This design was run with a modified .lib file in place of the original IHP SG13G2 PDK's. Gate delays, capacitances and power were changed (see the excerpt below), so these are not the results of the original IHP SG13G2. The PDK's .lef, .gds and wire RC files are unchanged.

`config.mk`:
```
export PLATFORM = ihp-sg13g2
export DESIGN_NAME = multicycle_controller
export DESIGN_NICKNAME = d
export VERILOG_FILES = /design/src/rtl/eka_pkg.sv /design/src/rtl/ack_timeout_counter.sv /design/src/rtl/multicycle_controller.sv
export SDC_FILE = /design/constraint.sdc
export NUM_CORES = 1
export LEC_CHECK = 0
export BUFFER_PORTS_ARGS = -buffer_cell sg13g2_buf_4
export CAP_MARGIN = 10
export CORE_AREA = 20 20 117 120
export DETAILED_ROUTE_END_ITERATION = 8
export DIE_AREA = 0 0 137 140
export HOLD_SLACK_MARGIN = 0.02
export LIB_FILES = /design/modified/sg13g2_stdcell_typ_1p20V_25C.lib
export PLACE_DENSITY = 0.7
export SLEW_MARGIN = 20
export SYNTH_ARGS = -nofsm -noshare
export SYNTH_HDL_FRONTEND = slang
export SYNTH_SLANG_ARGS = --single-unit
```
`constraint.sdc`:
```
create_clock -name clk -period 1.7 [get_ports clk]
set_input_delay 0.17 -clock clk [delete_from_list [all_inputs] [get_ports clk]]
set_output_delay 0.17 -clock clk [all_outputs]
set_load 0.01 [all_outputs]
```
`src/rtl/eka_pkg.sv`:
```
// Shared definitions for the Eka RV32I core: controller state encoding,
// major opcodes recognised by the controller/decoder, and trap causes.
package eka_pkg;

  typedef enum logic [2:0] {
    ST_IDLE      = 3'd0,
    ST_FETCH     = 3'd1,
    ST_DECODE    = 3'd2,
    ST_EXECUTE   = 3'd3,
    ST_MEM       = 3'd4,
    ST_WRITEBACK = 3'd5,
    ST_TRAP      = 3'd6
  } state_e;

  localparam logic [6:0] OP_IMM    = 7'b0010011;
  localparam logic [6:0] OP_REG    = 7'b0110011;
  localparam logic [6:0] OP_BRANCH = 7'b1100011;
  localparam logic [6:0] OP_STORE  = 7'b0100011;
  localparam logic [6:0] OP_LOAD   = 7'b0000011;

  localparam logic [1:0] CAUSE_NONE    = 2'd0;
  localparam logic [1:0] CAUSE_ILLEGAL = 2'd1;
  localparam logic [1:0] CAUSE_IMEM_TO = 2'd2;
  localparam logic [1:0] CAUSE_DMEM_TO = 2'd3;

  // True for the five major opcodes this core implements.
  function automatic logic is_legal_opcode(input logic [6:0] op);
    logic legal;
    case (op)
      OP_IMM, OP_REG, OP_BRANCH, OP_STORE, OP_LOAD: legal = 1'b1;
      default:                                      legal = 1'b0;
    endcase
    return legal;
  endfunction

endpackage

```
`src/rtl/ack_timeout_counter.sv`:
```
// Wait-cycle counter for a request/acknowledge handshake. Held at zero while
// clear is high, counts each enabled cycle, and flags the cycle in which the
// count sits on limit-1. A limit of zero never expires.
module ack_timeout_counter #(
  parameter int W = 5
) (
  input  logic         clk,
  input  logic         reset,
  input  logic         clear_i,
  input  logic         enable_i,
  input  logic [W-1:0] limit_i,
  output logic         expired_o
);

  logic [W-1:0] cnt_q;
  logic [W-1:0] cnt_d;

  // Next count: clear dominates, otherwise advance on every waiting cycle.
  always_comb begin
    cnt_d = cnt_q;
    if (clear_i) begin
      cnt_d = '0;
    end else if (enable_i) begin
      cnt_d = cnt_q + W'(1);
    end
  end

  // Count register.
  always_ff @(posedge clk or posedge reset) begin
    if (reset) begin
      cnt_q <= '0;
    end else begin
      cnt_q <= cnt_d;
    end
  end

  // The caller masks this with its ack so an ack in the limit cycle wins.
  assign expired_o = enable_i && !clear_i && (limit_i != '0) &&
                     (cnt_q == (limit_i - W'(1)));

endmodule

```
`src/rtl/multicycle_controller.sv`:
```
// Multi-cycle sequencer for the Eka RV32I core. Steps each instruction through
// FETCH/DECODE/EXECUTE/MEM/WRITEBACK, runs the memory handshakes with an
// acknowledge timeout, traps on illegal opcodes or bus timeouts, and counts
// retired instructions.
module multicycle_controller
  import eka_pkg::*;
#(
  parameter int ACK_TIMEOUT = 16,
  parameter int CNT_W       = 32
) (
  input  logic             clk,
  input  logic             reset,
  input  logic [6:0]       opcode,
  input  logic             dec_write_en,
  input  logic             dec_mem_read_en,
  input  logic             dec_mem_write_en,
  input  logic             dec_branch_inst,
  input  logic             branch_taken,
  input  logic             imem_ack,
  input  logic             dmem_ack,
  output logic             imem_req,
  output logic             dmem_req,
  output logic             dmem_we,
  output logic             ir_load,
  output logic             opnd_load,
  output logic             alu_en,
  output logic             rf_write,
  output logic             pc_write,
  output logic             pc_sel_branch,
  output logic             trap,
  output logic [1:0]       trap_cause,
  output logic [CNT_W-1:0] retired
);

  // Counter must hold values up to ACK_TIMEOUT-1 and the limit itself.
  localparam int TW = (ACK_TIMEOUT < 2) ? 1 : $clog2(ACK_TIMEOUT + 1);
  localparam logic [TW-1:0] LIMIT = TW'(ACK_TIMEOUT);

  state_e           state_q;
  state_e           state_d;
  logic [1:0]       cause_q;
  logic [1:0]       cause_d;
  logic [CNT_W-1:0] retired_q;
  logic [CNT_W-1:0] retired_d;
  logic             retire;
  logic             in_fetch;
  logic             in_mem;
  logic             imem_expired;
  logic             dmem_expired;

  assign in_fetch = (state_q == ST_FETCH);
  assign in_mem   = (state_q == ST_MEM);

  // Counters are cleared outside their request state, so each entry starts at zero.
  ack_timeout_counter #(.W(TW)) u_imem_to (
    .clk       (clk),
    .reset     (reset),
    .clear_i   (!in_fetch),
    .enable_i  (in_fetch && !imem_ack),
    .limit_i   (LIMIT),
    .expired_o (imem_expired)
  );

  ack_timeout_counter #(.W(TW)) u_dmem_to (
    .clk       (clk),
    .reset     (reset),
    .clear_i   (!in_mem),
    .enable_i  (in_mem && !dmem_ack),
    .limit_i   (LIMIT),
    .expired_o (dmem_expired)
  );

  // Sequencing: next state, trap cause and retire qualifier.
  always_comb begin
    state_d = state_q;
    cause_d = cause_q;
    retire  = 1'b0;
    case (state_q)
      ST_IDLE: state_d = ST_FETCH;
      ST_FETCH: begin
        if (imem_ack) begin
          state_d = ST_DECODE;
        end else if (imem_expired) begin
          state_d = ST_TRAP;
          cause_d = CAUSE_IMEM_TO;
        end
      end
      ST_DECODE: begin
        if (!is_legal_opcode(opcode)) begin
          state_d = ST_TRAP;
          cause_d = CAUSE_ILLEGAL;
        end else begin
          state_d = ST_EXECUTE;
        end
      end
      ST_EXECUTE: begin
        if (dec_branch_inst) begin
          retire  = 1'b1;
          state_d = ST_FETCH;
        end else if (dec_mem_read_en || dec_mem_write_en) begin
          state_d = ST_MEM;
        end else begin
          state_d = ST_WRITEBACK;
        end
      end
      ST_MEM: begin
        if (dmem_ack) begin
          if (dec_mem_write_en) begin
            retire  = 1'b1;
            state_d = ST_FETCH;
          end else begin
            state_d = ST_WRITEBACK;
          end
        end else if (dmem_expired) begin
          state_d = ST_TRAP;
          cause_d = CAUSE_DMEM_TO;
        end
      end
      ST_WRITEBACK: begin
        retire  = 1'b1;
        state_d = ST_FETCH;
      end
      ST_TRAP: state_d = ST_TRAP;
      default: state_d = ST_IDLE;
    endcase
  end

  // Retired-instruction count wraps naturally at 2^CNT_W.
  always_comb begin
    retired_d = retired_q;
    if (retire) begin
      retired_d = retired_q + CNT_W'(1);
    end
  end

  // State, trap cause and retire counter registers.
  always_ff @(posedge clk or posedge reset) begin
    if (reset) begin
      state_q   <= ST_IDLE;
      cause_q   <= CAUSE_NONE;
      retired_q <= '0;
    end else begin
      state_q   <= state_d;
      cause_q   <= cause_d;
      retired_q <= retired_d;
    end
  end

  // Strobes decode from registered state; only ack/branch qualifiers are combinational.
  assign imem_req      = in_fetch;
  assign ir_load       = in_fetch && imem_ack;
  assign opnd_load     = (state_q == ST_DECODE);
  assign alu_en        = (state_q == ST_EXECUTE);
  assign dmem_req      = in_mem;
  assign dmem_we       = in_mem && dec_mem_write_en;
  assign rf_write      = (state_q == ST_WRITEBACK);
  assign pc_write      = (state_q == ST_WRITEBACK) ||
                         ((state_q == ST_EXECUTE) && dec_branch_inst) ||
                         (in_mem && dmem_ack && dec_mem_write_en);
  assign pc_sel_branch = (state_q == ST_EXECUTE) && dec_branch_inst && branch_taken;
  assign trap          = (state_q == ST_TRAP);
  assign trap_cause    = cause_q;
  assign retired       = retired_q;

endmodule

```
`ihp-sg13g2_excerpts/config.mk`:
```
# Some lines of ihp-sg13g2/config.mk
# A value set with ?= is a default, which the design's own settings replace.
export DONT_USE_CELLS += \
sg13g2_lgcp_1 \
sg13g2_sighold \
sg13g2_slgcp_1 \
sg13g2_dfrbp_2
export CORE_MARGIN ?= 17.5
export PLACE_DENSITY ?= 0.65
export MIN_ROUTING_LAYER    ?= Metal2
export MAX_ROUTING_LAYER    ?= Metal5
```
`ihp-sg13g2_excerpts/tech.lef`:
```
# Some lines of ihp-sg13g2/lef/sg13g2_tech.lef
LAYER Metal1
  TYPE ROUTING ;
  DIRECTION HORIZONTAL ;
  PITCH 0.42 ;
  WIDTH 0.16 ;
END Metal1
LAYER Metal2
  TYPE ROUTING ;
  DIRECTION VERTICAL ;
  PITCH 0.48 ;
  WIDTH 0.20 ;
END Metal2
LAYER Metal3
  TYPE ROUTING ;
  DIRECTION HORIZONTAL ;
  PITCH 0.42 ;
  WIDTH 0.20 ;
END Metal3
LAYER Metal4
  TYPE ROUTING ;
  DIRECTION VERTICAL ;
  PITCH 0.48 ;
  WIDTH 0.20 ;
END Metal4
LAYER Metal5
  TYPE ROUTING ;
  DIRECTION HORIZONTAL ;
  PITCH 0.42 ;
  WIDTH 0.20 ;
END Metal5
# Some lines of ihp-sg13g2/lef/sg13g2_stdcell.lef
SITE CoreSite
  CLASS CORE ;
  SIZE 0.48 BY 3.78 ;
END CoreSite
```
`ihp-sg13g2_excerpts/setRC.tcl`:
```
# Some lines of ihp-sg13g2/setRC.tcl
# kohm/um and pF/um, for estimates until the routed wires are extracted.
set_layer_rc -layer Metal2 -resistance 2.53519E-03 -capacitance 1.69121E-04
set_layer_rc -layer Metal3 -resistance 1.54329E-03 -capacitance 1.82832E-04
set_layer_rc -layer Metal4 -resistance 6.31424E-04 -capacitance 1.66454E-04
set_layer_rc -layer Metal5 -resistance 6.84051E-04 -capacitance 8.57431E-05
set_wire_rc -signal -resistance 2.07259E-03 -capacitance 1.73072E-04
set_wire_rc -clock -resistance 2.48603E-03 -capacitance 1.44812E-04
```
`ihp-sg13g2_excerpts/modified/cells.lib`:
```
/* modified .lib: these are not the original PDK's values */
/* An excerpt, not the whole library; the values are the modified ones that the flow read. Cells:
   for some kinds of gate, the type with the most total area after synthesis of the first run. It
   also covers part of the worst setup path after layout of the first run. Delay tables are given
   for some arcs of that path, cut to the rows and columns near its slews and loads. Where several
   tables fit an arc's edges, the slowest sets its delay; tables that set no delay on this path are
   left out. The other tables are samples, cut to their first index points. Other cells, attributes
   and tables are omitted. */
/* /design/modified/sg13g2_stdcell_typ_1p20V_25C.lib (modified) */
library (sg13g2_stdcell_typ_1p20V_25C) {
  delay_model : table_lookup;
  capacitive_load_unit (1,pf);
  leakage_power_unit : "1pW";
  time_unit : "1ns";
  voltage_unit : "1V";
  nom_voltage : 1.2;
  power_lut_template (POWER_7x7ds1) {
    variable_1 : input_transition_time;
    variable_2 : total_output_net_capacitance;
  }
  lu_table_template (TIMING_DELAY_7x7ds1) {
    variable_1 : input_net_transition;
    variable_2 : total_output_net_capacitance;
  }
  power_lut_template (passive_POWER_7x1ds1) {
    variable_1 : input_transition_time;
  }
  cell (sg13g2_a21o_1) {
    area : 12.7008;
    pin (X) {
      direction : "output";
      function : "((A1*A2)+B1)";
      timing () {
        related_pin : "B1";
        timing_sense : positive_unate;
        timing_type : combinational;
        when : "(A1 * !A2)";
        cell_fall (TIMING_DELAY_7x7ds1) {
          index_1 ("0.0186, 0.0966");
          index_2 ("0.0234, 0.039, 0.0648");
          values ( \
            "0.148563, 0.183073, 0.23888", \
            "0.180034, 0.214849, 0.27074" \
          );
        }
      }
    }
    pin (A1) {
      direction : "input";
      capacitance : 0.00214689;
    }
    pin (A2) {
      direction : "input";
      capacitance : 0.0022178;
    }
    pin (B1) {
      direction : "input";
      capacitance : 0.00207899;
    }
  }
  cell (sg13g2_a22oi_1) {
    area : 10.8486;
    cell_leakage_power : 79.153;
    pin (Y) {
      direction : "output";
      function : "!((A1*A2)+(B1*B2))";
    }
    pin (A1) {
      direction : "input";
      capacitance : 0.00245185;
    }
    pin (A2) {
      direction : "input";
      capacitance : 0.0024456;
    }
    pin (B1) {
      direction : "input";
      capacitance : 0.00239992;
    }
    pin (B2) {
      direction : "input";
      capacitance : 0.00238216;
    }
  }
  cell (sg13g2_and2_1) {
    area : 9.072;
    cell_leakage_power : 71.5572;
    pin (X) {
      direction : "output";
      function : "(A*B)";
      timing () {
        related_pin : "A";
        timing_sense : positive_unate;
        timing_type : combinational;
        cell_rise (TIMING_DELAY_7x7ds1) {
          index_1 ("0.0186, 0.0966");
          index_2 ("0.001, 0.0234, 0.039");
          values ( \
            "0.0377896, 0.0769967, 0.101907", \
            "0.0561377, 0.0958996, 0.120767" \
          );
        }
      }
    }
    pin (A) {
      direction : "input";
      capacitance : 0.00193235;
    }
    pin (B) {
      direction : "input";
      capacitance : 0.00192745;
    }
  }
  cell (sg13g2_buf_1) {
    area : 7.2576;
    pin (X) {
      direction : "output";
      function : "A";
      timing () {
        related_pin : "A";
        timing_sense : positive_unate;
        timing_type : combinational;
        cell_rise (TIMING_DELAY_7x7ds1) {
          index_1 ("0.0186, 0.0966, 0.174");
          index_2 ("0.001, 0.0234, 0.039");
          values ( \
            "0.0293235, 0.0680358, 0.0937457", \
            "0.0489548, 0.0880445, 0.113796", \
            "0.0612349, 0.10076, 0.126462" \
          );
        }
      }
    }
    pin (A) {
      direction : "input";
      capacitance : 0.00165227;
    }
  }
  cell (sg13g2_buf_16) {
    area : 45.36;
    cell_leakage_power : 554.156;
    pin (X) {
      direction : "output";
      function : "A";
    }
    pin (A) {
      direction : "input";
      capacitance : 0.0124464;
    }
  }
  cell (sg13g2_dfrbpq_1) {
    area : 48.9888;
    cell_leakage_power : 331.835;
    pin (Q) {
      direction : "output";
      function : "IQ";
      timing () {
        related_pin : "CLK";
        timing_sense : non_unate;
        timing_type : rising_edge;
        cell_rise (TIMING_DELAY_7x7ds1) {
          index_1 ("0.0186, 0.0966");
          index_2 ("0.0234, 0.039");
          values ( \
            "0.175029, 0.209249", \
            "0.205165, 0.239476" \
          );
        }
      }
    }
    pin (CLK) {
      direction : "input";
      capacitance : 0.00213265;
      internal_power () {
        rise_power (passive_POWER_7x1ds1) {
          index_1 ("0.0186, 0.0966, 0.174");
          values ( \
            "0.017233, 0.0166304, 0.0166716" \
          );
        }
      }
    }
    pin (D) {
      direction : "input";
      capacitance : 0.00109311;
    }
    pin (RESET_B) {
      direction : "input";
      capacitance : 0.00391673;
    }
    ff (IQ,IQN) {
      clear : "RESET_B'";
      clocked_on : "CLK";
      next_state : "D";
    }
  }
  cell (sg13g2_inv_1) {
    area : 5.4432;
    cell_leakage_power : 23.9412;
    pin (Y) {
      direction : "output";
      function : "!(A)";
      timing () {
        related_pin : "A";
        timing_sense : negative_unate;
        timing_type : combinational;
        cell_fall (TIMING_DELAY_7x7ds1) {
          index_1 ("0.0186, 0.0966, 0.174");
          index_2 ("0.0234, 0.039");
          values ( \
            "0.0670978, 0.0991454", \
            "0.109601, 0.144598", \
            "0.141262, 0.18244" \
          );
        }
      }
    }
    pin (A) {
      direction : "input";
      capacitance : 0.0028101;
    }
  }
  cell (sg13g2_mux2_1) {
    area : 18.144;
    cell_leakage_power : 179.827;
    pin (X) {
      direction : "output";
      function : "(!S*A0)+(S*A1)";
      timing () {
        related_pin : "A0";
        timing_sense : positive_unate;
        timing_type : combinational;
        cell_rise (TIMING_DELAY_7x7ds1) {
          index_1 ("0.0186, 0.0966");
          index_2 ("0.001, 0.0234, 0.039");
          values ( \
            "0.0769849, 0.1458, 0.189055", \
            "0.111591, 0.18073, 0.22408" \
          );
        }
      }
    }
    pin (A0) {
      direction : "input";
      capacitance : 0.00186297;
    }
    pin (A1) {
      direction : "input";
      capacitance : 0.00193269;
    }
    pin (S) {
      direction : "input";
      capacitance : 0.00338371;
    }
  }
  cell (sg13g2_nand2_1) {
    area : 7.2576;
    cell_leakage_power : 42.2477;
    pin (Y) {
      direction : "output";
      function : "!(A*B)";
    }
    pin (A) {
      direction : "input";
      capacitance : 0.00239532;
    }
    pin (B) {
      direction : "input";
      capacitance : 0.00247184;
    }
  }
  cell (sg13g2_nand4_1) {
    area : 10.8864;
    pin (Y) {
      direction : "output";
      function : "!(A*B*C*D)";
      timing () {
        related_pin : "B";
        timing_sense : negative_unate;
        timing_type : combinational;
        cell_fall (TIMING_DELAY_7x7ds1) {
          index_1 ("0.0186, 0.0966");
          index_2 ("0.001, 0.0234");
          values ( \
            "0.0527052, 0.184407", \
            "0.0718573, 0.208106" \
          );
        }
      }
    }
    pin (A) {
      direction : "input";
      capacitance : 0.00238295;
    }
    pin (B) {
      direction : "input";
      capacitance : 0.00249858;
    }
    pin (C) {
      direction : "input";
      capacitance : 0.00251413;
    }
    pin (D) {
      direction : "input";
      capacitance : 0.00248945;
    }
  }
  cell (sg13g2_nor2_1) {
    area : 7.2576;
    cell_leakage_power : 32.3402;
    pin (Y) {
      direction : "output";
      function : "!(A+B)";
      timing () {
        related_pin : "A";
        timing_sense : negative_unate;
        timing_type : combinational;
        cell_rise (TIMING_DELAY_7x7ds1) {
          index_1 ("0.0186, 0.0966, 0.174");
          index_2 ("0.001, 0.0234");
          values ( \
            "0.0314609, 0.129688", \
            "0.049208, 0.15303", \
            "0.058851, 0.173397" \
          );
        }
      }
      internal_power () {
        related_pin : "B";
        rise_power (POWER_7x7ds1) {
          index_1 ("0.0186, 0.0966, 0.174");
          index_2 ("0.001, 0.0234, 0.039");
          values ( \
            "0.00191086, 0.00226826, 0.00227041", \
            "0.0018395, 0.00205158, 0.00208197", \
            "0.00197131, 0.00203266, 0.00204895" \
          );
        }
      }
    }
    pin (A) {
      direction : "input";
      capacitance : 0.00237173;
    }
    pin (B) {
      direction : "input";
      capacitance : 0.00227687;
    }
  }
  cell (sg13g2_o21ai_1) {
    area : 9.072;
    cell_leakage_power : 63.32;
    pin (Y) {
      direction : "output";
      function : "!((A1+A2)*B1)";
      timing () {
        related_pin : "A1";
        timing_sense : negative_unate;
        timing_type : combinational;
        cell_rise (TIMING_DELAY_7x7ds1) {
          index_1 ("0.0186, 0.0966, 0.174");
          index_2 ("0.001, 0.0234, 0.039");
          values ( \
            "0.043447, 0.145358, 0.21514", \
            "0.0619764, 0.166421, 0.236387", \
            "0.0740246, 0.184447, 0.254669" \
          );
        }
      }
    }
    pin (A1) {
      direction : "input";
      capacitance : 0.00340527;
    }
    pin (A2) {
      direction : "input";
      capacitance : 0.00337401;
    }
    pin (B1) {
      direction : "input";
      capacitance : 0.00324173;
    }
  }
  cell (sg13g2_or4_1) {
    area : 14.5152;
    cell_leakage_power : 69.501;
    pin (X) {
      direction : "output";
      function : "(A+B+C+D)";
      timing () {
        related_pin : "A";
        timing_sense : positive_unate;
        timing_type : combinational;
        cell_rise (TIMING_DELAY_7x7ds1) {
          index_1 ("0.0186, 0.0966, 0.174");
          index_2 ("0.001, 0.0234, 0.039");
          values ( \
            "0.036477, 0.0740831, 0.097943", \
            "0.0597402, 0.0972637, 0.121132", \
            "0.0758155, 0.114006, 0.137787" \
          );
        }
      }
    }
    pin (A) {
      direction : "input";
      capacitance : 0.00178562;
    }
    pin (B) {
      direction : "input";
      capacitance : 0.00172303;
    }
    pin (C) {
      direction : "input";
      capacitance : 0.00170043;
    }
    pin (D) {
      direction : "input";
      capacitance : 0.00164378;
    }
  }
  cell (sg13g2_xnor2_1) {
    area : 14.5152;
    cell_leakage_power : 112.965;
    pin (Y) {
      direction : "output";
      function : "!(A^B)";
      timing () {
        related_pin : "B";
        timing_sense : positive_unate;
        timing_type : combinational;
        when : "A";
        cell_fall (TIMING_DELAY_7x7ds1) {
          index_1 ("0.0186, 0.0966");
          index_2 ("0.001, 0.0234, 0.039");
          values ( \
            "0.0676235, 0.153399, 0.213203", \
            "0.0977205, 0.185764, 0.245775" \
          );
        }
      }
      internal_power () {
        related_pin : "B";
        rise_power (POWER_7x7ds1) {
          index_1 ("0.0186, 0.0966, 0.174");
          index_2 ("0.001, 0.0234");
          values ( \
            "0.00763647, 0.00760474", \
            "0.00731277, 0.00746412", \
            "0.00731813, 0.0074775" \
          );
        }
      }
    }
    pin (A) {
      direction : "input";
      capacitance : 0.00466609;
    }
    pin (B) {
      direction : "input";
      capacitance : 0.0042233;
    }
  }
}
```
# results with the modified .lib
Word level (Yosys, flattened, before mapping)
Index checks and enable logic that the tools add are counted.

storage, ports and cells
  output and inout port bits = 44
  bits in latches = 0
  bits in writable memories = 0
  bits of input ports = 16
  flip-flop bits (word level) = 47
  word-level logic and storage cells = 78
  bits in read-only memories = 0
  memories = 0

operators by class
  add/subtract/negate cells = 3
  div/mod/pow operators = 0
  bitwise gates (word level) = 0
  magnitude comparators = 0
  reduce and logical (&&, ||, !) cells = 23
  equal/unequal tests = 22
  $mul = 0
  shift-type cells = 0
  muxes and demuxes = 25

operators by type and width
  kind                                                    number
  adder 32 x 1 -> 32 bit (second input constant)          1
  two-way mux 3 bit                                       7
  two-way mux 5 bit                                       4
  case mux 3 bit (6 select lines)                         1
  equality test 7 x 6 -> 1 bit (second input constant)    2
  logical AND 1 bit                                       12
  adder 5 x 1 -> 5 bit (second input constant)            2
  equality test 5 x 4 -> 1 bit (second input constant)    2
  two-way mux 2 bit                                       5
  equality test 3 bit (second input constant)             3
  inequality test 2 x 1 -> 1 bit (second input constant)  4
  equality test 7 x 2 -> 1 bit (second input constant)    1
  equality test 7 x 5 -> 1 bit (second input constant)    1
  equality test 7 bit (second input constant)             1
  equality test 3 x 2 -> 1 bit (second input constant)    2
  two-way mux 1 bit                                       6
  inequality test 2 bit (second input constant)           3
  inequality test 3 x 2 -> 1 bit (second input constant)  2
  case mux 2 bit (3 select lines)                         1
  AND reduction 6 bit                                     1
  OR reduction 5 bit                                      1
  equality test 3 x 1 -> 1 bit (second input constant)    1
  logical NOT 3 bit                                       1
  logical OR 1 bit                                        3
  other kinds (5)                                         6

Depth between registers and ports, before layout
Gate-level depths: netlist of the first run.

  depth in word-level cells = 7
  mapped depth = 8

Hierarchy
A second synthesis of the first run with hierarchy kept.

second synthesis, totals
  cell total of the unflattened synthesis = 275
  area, all modules = 4,775.3 µm²

modules (own cells, without submodules)
  module                 cells an instance  times used  sequential area each (µm²)  area each (µm²)
  multicycle_controller  199                1           1,812.6                     3,552.6
  ack_timeout_counter    38                 2           244.9                       611.4

Least setup slack after synthesis of the first run
No wires, ideal clock.

  path type = reg2reg
  from = reg state_q[1]
  to = reg retired_q[26], in the netlist retired[26]
  required time = 1.604 ns
  data arrival time = 0.741 ns
  slack = 0.862 ns
  buffers on the path = 3
  setup time = 0.096 ns
  period minus slack after synthesis = 0.838 ns
  stages on the path, launching flop included = 9
  cell sequence = dfrbpq_1 -> buf_16 -> nand2b_2 -> a21o_1 -> buf_4 -> a21o_1 -> buf_4 -> nor4_2 -> xor2_1

on the way
  longest elaborated chain between the ends = 2
  elaborated cells between the ends (all ways) = 4
  classes of those cells = 3 x eq/ne; 1 x mux

ends and longest elaborated chain
  item                                                                 line                          source
  start, declared                                                      multicycle_controller.sv:39   state_e state_q;
  start signal, assigned                                               multicycle_controller.sv:143  state_q <= state_d;
  equality test 3 bit or equality test 3 x 2 -> 1 bit (tied branches)  multicycle_controller.sv:78   case (state_q)
  case mux 1 bit (3 select lines) (*)                                  multicycle_controller.sv:78
  end signal, assigned                                                 multicycle_controller.sv:145  retired_q <= retired_d;
  end, declared                                                        multicycle_controller.sv:43   logic [CNT_W-1:0] retired_q;

Mark *: on every way between the ends. The rest lies on a longest branch, timed or not.
A chain may end at the register's enable or synchronous reset.

Final worst setup path of the first run
  from = reg state_q[0]
  to = reg retired_q[21], in the netlist retired[21]

Same word-level chain as after synthesis.

Use of the excerpt's cells after synthesis of the first run
instances and area
  cell              number  area of all instances (µm²)
  dfrbpq_1          47      2,302.5
  xnor2_1           34      493.5
  nor2_1            22      159.7
  nand2_1           19      137.9
  nand4_1           9       98.0
  inv_1             13      70.8
  and2_1            6       54.4
  buf_16            1       45.4
  o21ai_1           5       45.4
  a22oi_1           4       43.4
  a21o_1            2       25.4
  buf_1             3       21.8
  mux2_1            1       18.1
  or4_1             1       14.5
  other types (16)  66      713.1
  all cells         233     4,243.7

Slew, load and delay along the final worst setup path of the first run
Loads are pin plus wire capacitance. Wire resistance can move a delay away from a plain table lookup.

start of the path
  path type = reg2reg
  clock arrival at the launching flip-flop = 0.1169 ns

arcs
  cell      timing arc  transitions   wire delay to the input (ns)  input transition (ns)  fanout  load (pF)  arc delay (ns)  arrival at the output (ns)
  dfrbpq_1  CLK -> Q    rise -> rise  0.0000                        0.0230                 6       0.0237     0.1773          0.2941
  inv_1     A -> Y      rise -> fall  0.0003                        0.0808                 7       0.0254     0.1053          0.3997
  a21o_1    B1 -> X     fall -> fall  0.0000                        0.0841                 5       0.0235     0.1750          0.5747
  a21oi_1   A2 -> Y     fall -> rise  0.0004                        0.0818                 4       0.0175     0.1701          0.7453
  buf_1     A -> X      rise -> rise  0.0002                        0.1617                 8       0.0340     0.1159          0.8614
  nand4_1   B -> Y      rise -> fall  0.0006                        0.0853                 1       0.0064     0.1014          0.9634
  xnor2_1   B -> Y      fall -> fall  0.0001                        0.0946                 1       0.0013     0.0981          1.0616

end of the path
  data arrival time = 1.0616 ns
  required time = 1.7249 ns
  slack = 0.6633 ns

# results with the modified .lib
==> summary.txt, run 1 <==
Status
  • Result of the run: finished, final reports clean

Setup path
  • Reg2reg end: retired[21]$_DFFE_PP0P_
  • Dominant delay contributor by cell family on the critical path: compound AO/OA/AOI/OAI gates
  • Required time worst endpoint: ~1.7 ns
  • Critical Path Start: state_q[0]$_DFFE_PP0P_
  • Reg-to-reg startpoint: state_q[0]$_DFFE_PP0P_
  • Largest fanout on the critical path: 8
  • CP Capture Point: retired[21]$_DFFE_PP0P_
  • Cell with the largest stage delay on the worst path: sg13g2_dfrbpq_1
  • Critical path cell sequence: inv_1 > a21o_1 > a21oi_1 > buf_1 > nand4_1 > xnor2_1
  • Critical path startpoint category: flop
  • Crit path buffers/inverters: 2
  • Critical path arrival: around 1.1 ns
  • Maximum single-stage delay on the critical path: 0.18 ns
  • Capturing element type of the critical path: flop
  • Startpoint-to-endpoint class of the critical path: reg -> reg
  • Number of cells on the worst reg-to-reg path: 6
  • Depth of the critical timing path with buffers and inverters included: 6
  • Reg2Reg Setup Slack: 0.66 ns

Power and ir drop
  • Static Leak: 150 nW
  • Clock share of power: 0.102
  • Worst IR Drop VDD: between 0.004 and 0.005 V
  • Power Dens Cells: 688 nW/um^2
  • Final Total Pwr: 3.57 mW
  • Power share of the sequential group: 0.752
  • Internal: 3.05 mW
  • Combinational power share: 0.146
  • Switching part of the total power: 0.145
  • Sw power: 0.519 mW

STA
  • Final setup TNS: 0 ns
  • Achievable Freq: 0.965 GHz
  • Setup repair after global routing missed its margin: no
  • Relative max-transition margin: 0.877
  • Pins Over Slew Limit: 0
  • Number of endpoints with negative hold slack in the final report: 0
  • Slew of the pin with the lowest slew margin: around 0.3 ns
  • Clock skew: roughly 0.0023 ns
  • Post-route clock period utilization: 0.610
  • Setup Viol. Count Final: 0
  • Max-fanout violation count: 0
  • Final critical path time including I/O delays and setup: 1.04 ns

Clock network
  • Clock tree from TritonCTS: done
  • Number of CTS-inserted buffers: 9
  • Clock transition time at the flip-flop clock pins of the worst setup and hold paths: 0.02 ns
  • Buffers inserted during post-CTS setup optimization: 0
  • Number of hold-repair buffers added at the cts stage: 0
  • Clock root cell: sg13g2_buf_4
  • Source-to-sink clock delay at the later pin of the worst-skew pair: 0.12 ns
  • Total number of H-tree levels: 3
  • CTS resizes: 0
  • Clock buffer depth: 2
  • Clock sink count: between 40 and 50

Global routing
  • Wire length of the first global-routing pass: 11500 um
  • Residual overflow from global routing: 0
  • Initial antenna violation count: 0
  • Total global-route track usage: 0.0544
  • Via count of the first global-routing pass: 1772
  • Pin count of the biggest net entering global routing: 9

Worst hold path
  • Path class of the lowest-slack min-delay path: in -> reg

Floorplanning
  • Top Ports: 60
  • Die Span Y: around 140 um
  • Total number of placement rows: 25
  • DIE WIDTH: 137 um
  • Tap cells: 0
  • Die Outline Area: ~19000 um^2
  • Starting density of the core: 0.465
  • Area inside the core boundary: 9120 um^2

Place
  • Final weighted congestion in routability-driven placement: 0.580
  • HPWL after DPL: 5850 um
  • Instance count after placement with tap cells included: roughly 290
  • IO Port Bufs: 58

Routing
  • Total number of vias: 1689
  • Post-route DRC violation count: 0
  • Detailed-route wire length: 7290 um
  • Initial DRC count: 84
  • First drt pass iteration count: 4
  • Drt wl/cell: 24.0 um
  • Final ANT Viol Nets: 0
  • Post-DR vias/cell: 5.57

Yosys
  • Main area contributors after synthesis: sg13g2_dfrbpq_1 (54%), sg13g2_xnor2_1 (12%), sg13g2_nor2_1 (3.8%), sg13g2_nand2_1 (3.2%), sg13g2_nand3_1 (3.0%)
  • Ys Warns: 1
  • Top cell types by occurrence after synthesis: sg13g2_dfrbpq_1 (47), sg13g2_xnor2_1 (34), sg13g2_nor2_1 (22)
  • Net count after synthesis: 249
  • Post-synthesis register bit count: 47
  • Cell variety after synth: 30
  • Fraction of synthesized cell area taken by the top area cell type: 0.543
  • Most area-hungry cell type in the Yosys netlist: sg13g2_dfrbpq_1
  • Avg Inst Size Synth: roughly 18 um^2
  • Most numerous cell in the Yosys netlist: sg13g2_dfrbpq_1
  • Cell area after synthesis: 4240 um^2
  • Post-synthesis cell count: between 200 and 250
  • Predominant post-synthesis flop cell: sg13g2_dfrbpq_1
  • Register area share after synthesis: 0.543

Run
  • Maximum Capacitance Violations: 0

Layout
  • Non-filler instance count after layout: 303
  • Antenna Cells: 0
  • Area Overhead vs Synth: 22.1%
  • Proportion of layout cells with a drive suffix above 1: 0.244
  • Final nets: 320
==> cells in the final DEF, fill, tap and decap left out, types with 2 or more instances in the layout <==
cell type	n
sg13g2_a21o_1	2
sg13g2_a21oi_1	4
sg13g2_a21oi_2	2
sg13g2_a22oi_1	4
sg13g2_and2_1	6
sg13g2_and3_1	4
sg13g2_and4_1	3
sg13g2_buf_1	11
sg13g2_buf_4	67
sg13g2_dfrbpq_1	47
sg13g2_inv_1	13
sg13g2_nand2_1	19
sg13g2_nand2b_1	4
sg13g2_nand2b_2	2
sg13g2_nand3_1	14
sg13g2_nand3b_1	2
sg13g2_nand4_1	9
sg13g2_nor2_1	22
sg13g2_nor2b_1	7
sg13g2_nor3_1	11
sg13g2_o21ai_1	5
sg13g2_xnor2_1	34
sg13g2_xor2_1	5
==> flip-flops by register name (all words and copies together) (netlist names) <==
register         count
u_imem_to.cnt_q      5
state_q              3
u_dmem_to.cnt_q      5
retired             32
trap_cause           2
==> tightest hold or removal path, stage by stage <==
cell and delay [ns]:
sg13g2_buf_4 0.04, sg13g2_nor2b_1 0.06, sg13g2_nor3_1 0.03
==> layout make-up <==
| class | count | area [um^2] |
|---|---|---|
| fillers | 482 | 3940 |
| flip-flops and latches | 47 | 2300 |
| multi-input cells | 164 | 1750 |
| repair buffers | 69 | 922 |
| clock buffers | 10 | 140 |
| inverters | 13 | 70.8 |
==> cell families after synthesis <==
group                     count (synthesis)  synth area share
and+or+nand+nor                         107             0.232
DFF                                      47             0.543
muxes                                     1           0.00428
xor gates and xnor gates                 39             0.133
AOI/OAI and AO/OA                        17            0.0423
buffers and inverters                    22            0.0457
==> worst min path at each step <==
stage / slack, ns / cells after the start / start / to
after global placement: 0.21 / 1 / retired[31]$_DFFE_PP0P_ / retired[31]$_DFFE_PP0P_
after detailed placement: 0.22 / 1 / retired[31]$_DFFE_PP0P_ / retired[31]$_DFFE_PP0P_
final: 0.21 / 3 / dmem_ack / u_dmem_to.cnt_q[0]$_DFFE_PP0P_
after CTS: 0.20 / 3 / dmem_ack / u_dmem_to.cnt_q[0]$_DFFE_PP0P_
after floorplan: 0.21 / 2 / u_imem_to.cnt_q[0]$_DFFE_PP0P_ / u_imem_to.cnt_q[0]$_DFFE_PP0P_
after global routing: 0.21 / 3 / imem_ack / u_imem_to.cnt_q[0]$_DFFE_PP0P_
==> through the flow <==
stage | utilization | setup WS [ns] | area, um^2 | hold WS, ns
floorplan | - | 0.804 | 4240 | 0.211
global placement | 0.553 | 0.696 | 5040 | 0.214
detailed placement | 0.553 | 0.673 | 5040 | 0.218
CTS | 0.568 | 0.669 | 5180 | 0.205
global route | 0.568 | 0.567 | 5180 | 0.210
finish | 0.568 | 0.663 | 5180 | 0.209
==> metal layers <==
layer / share of wire / wire, um / vias up / GRT usage
Metal1: - / - / 956 / -
Metal2: 0.52 / 3790 / 725 / 0.133
Metal3: 0.48 / 3470 / 8 / 0.0902
Metal4: 0.0032 / 23 / 0 / 0
Metal5: 0 / 0 / - / 0
==> power groups by stage <==
| stage | Combinational, mW | Clock [mW] | Sequential (mW) |
|---|---|---|---|
| 6_report | 0.520 | 0.364 | 2.68 |
| 5_1_grt | 0.576 | 0.418 | 2.70 |
| 4_1_cts | 0.534 | 0.380 | 2.68 |
| 2_1_floorplan | 0.334 | 0 | 2.69 |
| 3_5_place_dp | 0.533 | 0 | 2.70 |
| 3_3_place_gp | 0.527 | 0 | 2.70 |
No activity file was read; power rests on OpenSTA's default activity.
==> run 2, diff against run 1 <==
clock period = 1 ns   (was 1.7 ns; I/O delays follow)
# results with the modified .lib
==> run 2 against run 1 <==
Compared with the run above:
- sequential share of layout area shrank 0.55 points
- clock power increased by 68%
- register-to-register slack lost 0.56 ns
- cell area rose by 1.3%
- power increased by 70%
- via count is 4.0% higher
- fmax up 15%
- global-route usage is essentially flat
- critical path type unchanged
- count of clock-buffer cells in the layout unchanged
- hold slack lost 0.076 ns
- sequential power rose by 69%
- highest routed layer unchanged
==> summary.txt, run 2 (same netlist as run 1, synthesis figures left out) <==
Status
  • Result of the run: finished, final reports clean

Global routing
  • Pin count of the biggest net entering global routing: 9 (unchanged)
  • GR Util Metal2: 0.131 (-0.00246)
  • Initial antenna violation count: 0 (unchanged)
  • Metal3 track demand over resource in global routing: 0.0924 (+0.00216)
  • Via count of the first global-routing pass: 1839 (+3.8%)
  • Metal4 capacity usage during global routing: 0 (unchanged)
  • Wire length of the first global-routing pass: 11700 um (+1.2%)
  • Residual overflow from global routing: 0 (unchanged)
  • GRT busiest layer: Metal2
  • Total global-route track usage: 0.0545 (+0.000105)

Floorplanning
  • Top Ports: 60 (unchanged)
  • Starting density of the core: 0.465 (unchanged)
  • Area inside the core boundary: 9120 um^2 (unchanged)
  • Die Span Y: 140 um (unchanged)
  • DIE WIDTH: 137 um (unchanged)
  • Tap cells: 0 (unchanged)
  • Die Outline Area: 19200 um^2 (unchanged)
  • Total number of placement rows: 25 (unchanged)

Routing
  • Amount of wire on Metal3 after detailed routing: 3510 um (+1.1%)
  • Drt wl/cell: 23.0 um (-4.2%)
  • Post-DR vias/cell: 5.63 (+0.97%)
  • Wire length on Metal2: 3640 um (-4.0%)
  • Total number of vias: 1756 (+4.0%)
  • Final ANT Viol Nets: 0 (unchanged)
  • First drt pass iteration count: 4 (unchanged)
  • Detailed-route wire length: 7190 um (-1.3%)
  • Metal4 Wirelength: 45 um (+96%)
  • Post-route DRC violation count: 0 (unchanged)
  • Initial DRC count: 51 (-39%)

Setup path
  • Capturing element type of the critical path: flop
  • Required time worst endpoint: 1.02 ns (-0.70 ns)
  • Largest fanout on the critical path: 6 (-2)
  • Startpoint-to-endpoint class of the critical path: reg -> reg
  • Critical path startpoint category: flop
  • Critical path cell sequence: nand2b_2 > a21o_1 > a21o_1 > nor4_2 > xor2_1
  • Cell with the most instances on the worst path: sg13g2_a21o_1
  • Maximum single-stage delay on the critical path: 0.20 ns (+0.02 ns)
  • Cell with the largest stage delay on the worst path: sg13g2_a21o_1
  • Critical path arrival: 0.92 ns (-0.14 ns)

Layout
  • Area Overhead vs Synth: 23.6%
  • Most common cell after layout, fill and taps aside: sg13g2_buf_4
  • Filler Cell Count: 479 (-0.62%)
  • Final nets: 329 (+2.8%)
  • Proportion of layout cells with a drive suffix above 1: 0.237 (-0.00704)
  • Highest-count cells in the layout ignoring fill and taps: sg13g2_buf_4 (67), sg13g2_dfrbpq_1 (47), sg13g2_xnor2_1 (34), sg13g2_nor2_1 (22), sg13g2_buf_1 (20)
  • Number of flip-flops in the largest register: 32 (unchanged)
  • Antenna Cells: 0 (unchanged)

Place
  • IO Port Bufs: 58 (unchanged)
  • HPWL after DPL: 5840 um (-0.16%)
  • Final weighted congestion in routability-driven placement: 0.581 (+0.16%)
  • Pre-CTS setup slack: 0.100 ns (-0.573 ns)

Worst hold path
  • Path class of the lowest-slack min-delay path: in -> reg

Clock network
  • Clock sink count: 47 (unchanged)
  • CTS resizes: 0 (unchanged)
  • Clock transition time at the flip-flop clock pins of the worst setup and hold paths: 0.02 ns (about the same)
  • Clock root cell: sg13g2_buf_4
  • Number of hold-repair buffers added at the cts stage: 0 (unchanged)
  • Buffers inserted during post-CTS setup optimization: 0 (unchanged)
  • Source-to-sink clock delay at the later pin of the worst-skew pair: 0.12 ns (about the same)
  • Clock tree from TritonCTS: done
  • Total number of H-tree levels: 3 (unchanged)
  • Clock buffer depth: 2 (unchanged)
  • Number of CTS-inserted buffers: 9 (unchanged)

STA
  • Post-route clock period utilization: 0.899 (+0.289)
  • Worst Setup Slack, final: 0.101 ns (-0.562 ns)
  • Setup Viol. Count Final: 0 (unchanged)
  • Final setup TNS: 0 ns (unchanged)
  • Max-fanout violation count: 0 (unchanged)
  • Pins Over Slew Limit: 0 (unchanged)
  • Final critical path time including I/O delays and setup: 0.899 ns (-0.138 ns)
  • Slew of the pin with the lowest slew margin: 0.176 ns (-0.132 ns)
  • Relative max-transition margin: 0.930 (+0.0526)
  • Achievable Freq: 1.11 GHz (+15%)
  • Clock skew: 0.00297 ns (+0.000695 ns)
  • Number of endpoints with negative hold slack in the final report: 0 (unchanged)
  • Setup repair after global routing missed its margin: no

Run
  • Maximum Capacitance Violations: 0 (unchanged)

Power and ir drop
  • Power Dens Cells: 1160 nW/um^2 (+68%)
  • Final Total Pwr: 6.08 mW (+70%)
  • Worst IR Drop VDD: 0.0185 V (+300%)
  • Static Leak: 148 nW (-1.6%)
==> run 2: changes by cell type in the layout (fill, tap and decap cells not counted) <==
| cell | previous run | this run |
|---|---|---|
| sg13g2_buf_1 | 11 | 20 |
==> run 2: path summary, 6_finish.rpt <==
path                       slack (ns)                              to  cells after the start                     from
min in group asynchronous        0.20          state_q[0]$_DFFE_PP0P_                      2                    reset
min                              0.13  u_dmem_to.cnt_q[0]$_DFFE_PP0P_                      3                 dmem_ack
max in group asynchronous        0.59          retired[8]$_DFFE_PP0P_                      4                    reset
min reg2reg                      0.22         retired[31]$_DFFE_PP0P_                      1  retired[31]$_DFFE_PP0P_
max reg2reg                      0.10         retired[26]$_DFFE_PP0P_                      5   state_q[1]$_DFFE_PP0P_
max                              0.10         retired[26]$_DFFE_PP0P_                      5   state_q[1]$_DFFE_PP0P_
==> run 2: per-stage QoR <==
stage / utilization / cells / instance area [um^2] / hold WS, ns
3_5_place_dp: 0.560 / 302 / 5110 / 0.217
4_1_cts: 0.576 / 312 / 5250 / 0.130
2_1_floorplan: - / 233 / 4240 / 0.201
3_3_place_gp: 0.560 / 302 / 5110 / 0.214
6_report: 0.576 / 312 / 5250 / 0.133
5_1_grt: 0.576 / 312 / 5250 / 0.130
==> run 2: critical path: cells and delay by family (launching register included) <==
kind | cells | cell delay [ns]
and+or+nand+nor | 2 | 0.21
DFF | 1 | 0.14
xor gates and xnor gates | 1 | 0.10
AOI/OAI and AO/OA | 2 | 0.36
==> run 2: layer usage <==
layer | part of all wire | up-vias
Metal3 | 0.49 | 11
Metal4 | 0.0063 | 0
Metal5 | 0 | -
Metal2 | 0.51 | 771
Metal1 | - | 974
==> run 2: report_power, final <==
| part | internal (mW) | switching (mW) |
|---|---|---|
| Combinational | 0.482 | 0.440 |
| Sequential | 4.42 | 0.119 |
| Clock | 0.287 | 0.326 |
==> run 2: area by class of cell <==
type	count	area, um^2	share of cell area
multi-input combinational	164	1750	0.333
sequential	47	2300	0.439
inverter	13	70.8	0.0135
clock buffer	10	140	0.0266
timing repair buffer	78	987	0.188
==> run 3, diff against run 2 <==
BUFFER_PORTS_ARGS = default   (was -buffer_cell sg13g2_buf_4)
DONT_BUFFER_PORTS = 1   (was default)
PLACE_DENSITY = default   (was 0.7)
# results with the modified .lib
==> run 3 against run 2 <==
Compared with the run above:
- combinational power is 18% lower
- critical endpoint unchanged
- clock skew hardly changed
- power is 3.3% lower
- hold slack worse by 0.039 ns
- register-to-register slack hardly changed
==> summary.txt, run 3 (same netlist as run 1, synthesis figures left out) <==
Status
  • Result of the run: finished, final reports clean

Routing
  • Final ANT Viol Nets: 0 (unchanged)
  • Metal4 Wirelength: 37 um (-18%)
  • Wire length on Metal2: 3450 um (-5.1%)
  • Detailed-route wire length: 7080 um (-1.5%)
  • Drt wl/cell: 26.7 um (+16%)
  • First drt pass iteration count: 4 (unchanged)
  • Post-DR vias/cell: 6.09 (+8.3%)
  • Total number of vias: 1615 (-8.0%)
  • Post-route DRC violation count: 0 (unchanged)
  • Initial DRC count: 59 (+16%)
  • Amount of wire on Metal3 after detailed routing: 3590 um (+2.5%)
  • DR top layer: Metal4

Floorplanning
  • Tap cells: 0 (unchanged)
  • DIE WIDTH: 137 um (unchanged)
  • Top Ports: 60 (unchanged)
  • Starting density of the core: 0.465 (unchanged)
  • Area inside the core boundary: 9120 um^2 (unchanged)
  • Die Outline Area: 19200 um^2 (unchanged)
  • Die Span Y: 140 um (unchanged)
  • Total number of placement rows: 25 (unchanged)

Layout
  • Most common cell after layout, fill and taps aside: sg13g2_dfrbpq_1
  • Filler Cell Count: 523 (+9.2%)
  • Antenna Cells: 0 (unchanged)
  • Post-route cell area: 4490 um^2 (-14%)
  • Final nets: 282 (-14%)
  • Highest-count cells in the layout ignoring fill and taps: sg13g2_dfrbpq_1 (47), sg13g2_xnor2_1 (34), sg13g2_buf_1 (30), sg13g2_nor2_1 (22), sg13g2_nand2_1 (19)
  • Area Overhead vs Synth: 5.77%
  • Number of flip-flops in the largest register: 32 (unchanged)
  • Proportion of layout cells with a drive suffix above 1: 0.0679 (-0.169)
  • Non-filler instance count after layout: 265 (-15%)

Worst hold path
  • Instance count along the most critical hold path: 2 (-1)
  • Path class of the lowest-slack min-delay path: in -> reg
  • Origin of the worst min-delay path: dmem_ack

Setup path
  • Required time worst endpoint: 1.02 ns (about the same)
  • Critical path arrival: 0.92 ns (about the same)
  • Startpoint-to-endpoint class of the critical path: reg -> reg
  • Number of cells on the worst reg-to-reg path: 5 (unchanged)
  • Critical path startpoint category: flop
  • Capturing element type of the critical path: flop
  • Largest fanout on the critical path: 6 (unchanged)
  • Critical Path Start: state_q[1]$_DFFE_PP0P_
  • Reg-to-reg startpoint: state_q[1]$_DFFE_PP0P_

Clock network
  • Clock root cell: sg13g2_buf_4
  • Clock buffer depth: 2 (unchanged)
  • Clock sink count: 47 (unchanged)
  • Total number of H-tree levels: 3 (unchanged)
  • Buffers inserted during post-CTS setup optimization: 0 (unchanged)
  • Clock transition time at the flip-flop clock pins of the worst setup and hold paths: 0.02 ns (about the same)
  • Source-to-sink clock delay at the later pin of the worst-skew pair: 0.12 ns (about the same)
  • Number of CTS-inserted buffers: 9 (unchanged)
  • Clock tree from TritonCTS: done

STA
  • Relative max-transition margin: 0.934 (+0.00430)
  • Achievable Freq: 1.11 GHz (-0.31%)
  • Slew of the pin with the lowest slew margin: 0.166 ns (-0.0108 ns)
  • Pins Over Slew Limit: 0 (unchanged)
  • Number of endpoints with negative hold slack in the final report: 0 (unchanged)
  • Final setup TNS: 0 ns (unchanged)
  • Setup repair after global routing missed its margin: no
  • Final critical path time including I/O delays and setup: 0.901 ns (+0.00281 ns)
  • Post-route clock period utilization: 0.901 (+0.00281)
  • Max-fanout violation count: 0 (unchanged)
  • Worst Setup Slack, final: 0.0986 ns (-0.00281 ns)
  • Setup Viol. Count Final: 0 (unchanged)
  • Clock skew: 0.00334 ns (+0.000369 ns)

Place
  • IO Port Bufs: 0 (-100%)
  • Instance count after placement with tap cells included: 255 (-16%)
  • Placed cell area: 4350 um^2 (-15%)
  • Final weighted congestion in routability-driven placement: 0.565 (-2.7%)
  • HPWL after DPL: 5660 um (-3.1%)
  • Pre-CTS setup slack: 0.0694 ns (-0.0307 ns)

Run
  • Maximum Capacitance Violations: 0 (unchanged)

Global routing
  • Wire length of the first global-routing pass: 11200 um (-4.3%)
  • Pin count of the biggest net entering global routing: 9 (unchanged)
  • Total global-route track usage: 0.0523 (-0.00225)
  • Residual overflow from global routing: 0 (unchanged)
  • Initial antenna violation count: 0 (unchanged)
  • Via count of the first global-routing pass: 1698 (-7.7%)

Power and ir drop
  • Worst IR Drop VDD: 0.00859 V (-54%)
  • Power Dens Cells: 1310 nW/um^2 (+13%)
  • Static Leak: 167 nW (+12%)
-- run 3: cell types whose count changed in the layout (fill, tap and decap cells not counted), sizes merged --
cell,delta
buf,-47
-- run 3: layer usage --
metal,vias to the layer above,GRT usage
Metal1,878,-
Metal2,729,0.119
Metal3,8,0.0927
Metal4,0,0
Metal5,-,0
-- run 3: area by class of cell --
class | count | area (um^2) | area share
inverters | 13 | 70.8 | 0.0158
flip-flops and latches | 47 | 2300 | 0.513
clock buffers | 10 | 140 | 0.0311
multi-input cells | 164 | 1750 | 0.390
repair buffers | 31 | 227 | 0.0505
-- run 3: path summary, 6_finish.rpt --
| kind | end | slack, ns |
|---|---|---|
| max | retired[26]$_DFFE_PP0P_ | 0.1 |
| max in group asynchronous | retired[9]$_DFFE_PP0P_ | 0.55 |
| max reg2reg | retired[26]$_DFFE_PP0P_ | 0.1 |
| min in group asynchronous | retired[14]$_DFFE_PP0P_ | 0.22 |
| min | u_dmem_to.cnt_q[0]$_DFFE_PP0P_ | 0.09 |
| min reg2reg | u_imem_to.cnt_q[0]$_DFFE_PP0P_ | 0.23 |
-- run 3: critical path, cell delays in order (launching register included) --
cell and delay, ns:
sg13g2_dfrbpq_1 0.14, sg13g2_nand2b_2 0.09, sg13g2_a21o_1 0.17, sg13g2_a21o_2 0.19, sg13g2_nor4_2 0.11, sg13g2_xor2_1 0.10
-- run 3: stage by stage --
step	total power, mW	utilization	hold slack, ns
finish	5.87	0.492	0.0938
floorplan	5.13	-	0.201
detailed placement	5.31	0.477	0.215
CTS	5.93	0.492	0.0894
global route	6.06	0.492	0.0866
global placement	5.29	0.477	0.209
-- run 3: where the power goes --
| group | switching [mW] | internal [mW] | total, mW |
|---|---|---|---|
| Clock | 0.328 | 0.287 | 0.615 |
| Sequential | 0.0800 | 4.42 | 4.50 |
| Combinational | 0.455 | 0.303 | 0.758 |
-- run 3: what timing repair did --
action | 4_1_cts | 5_1_grt
hold buffers | 0 | 0
resized for setup | 0 | 1
setup endpoints to repair | 0 | 1
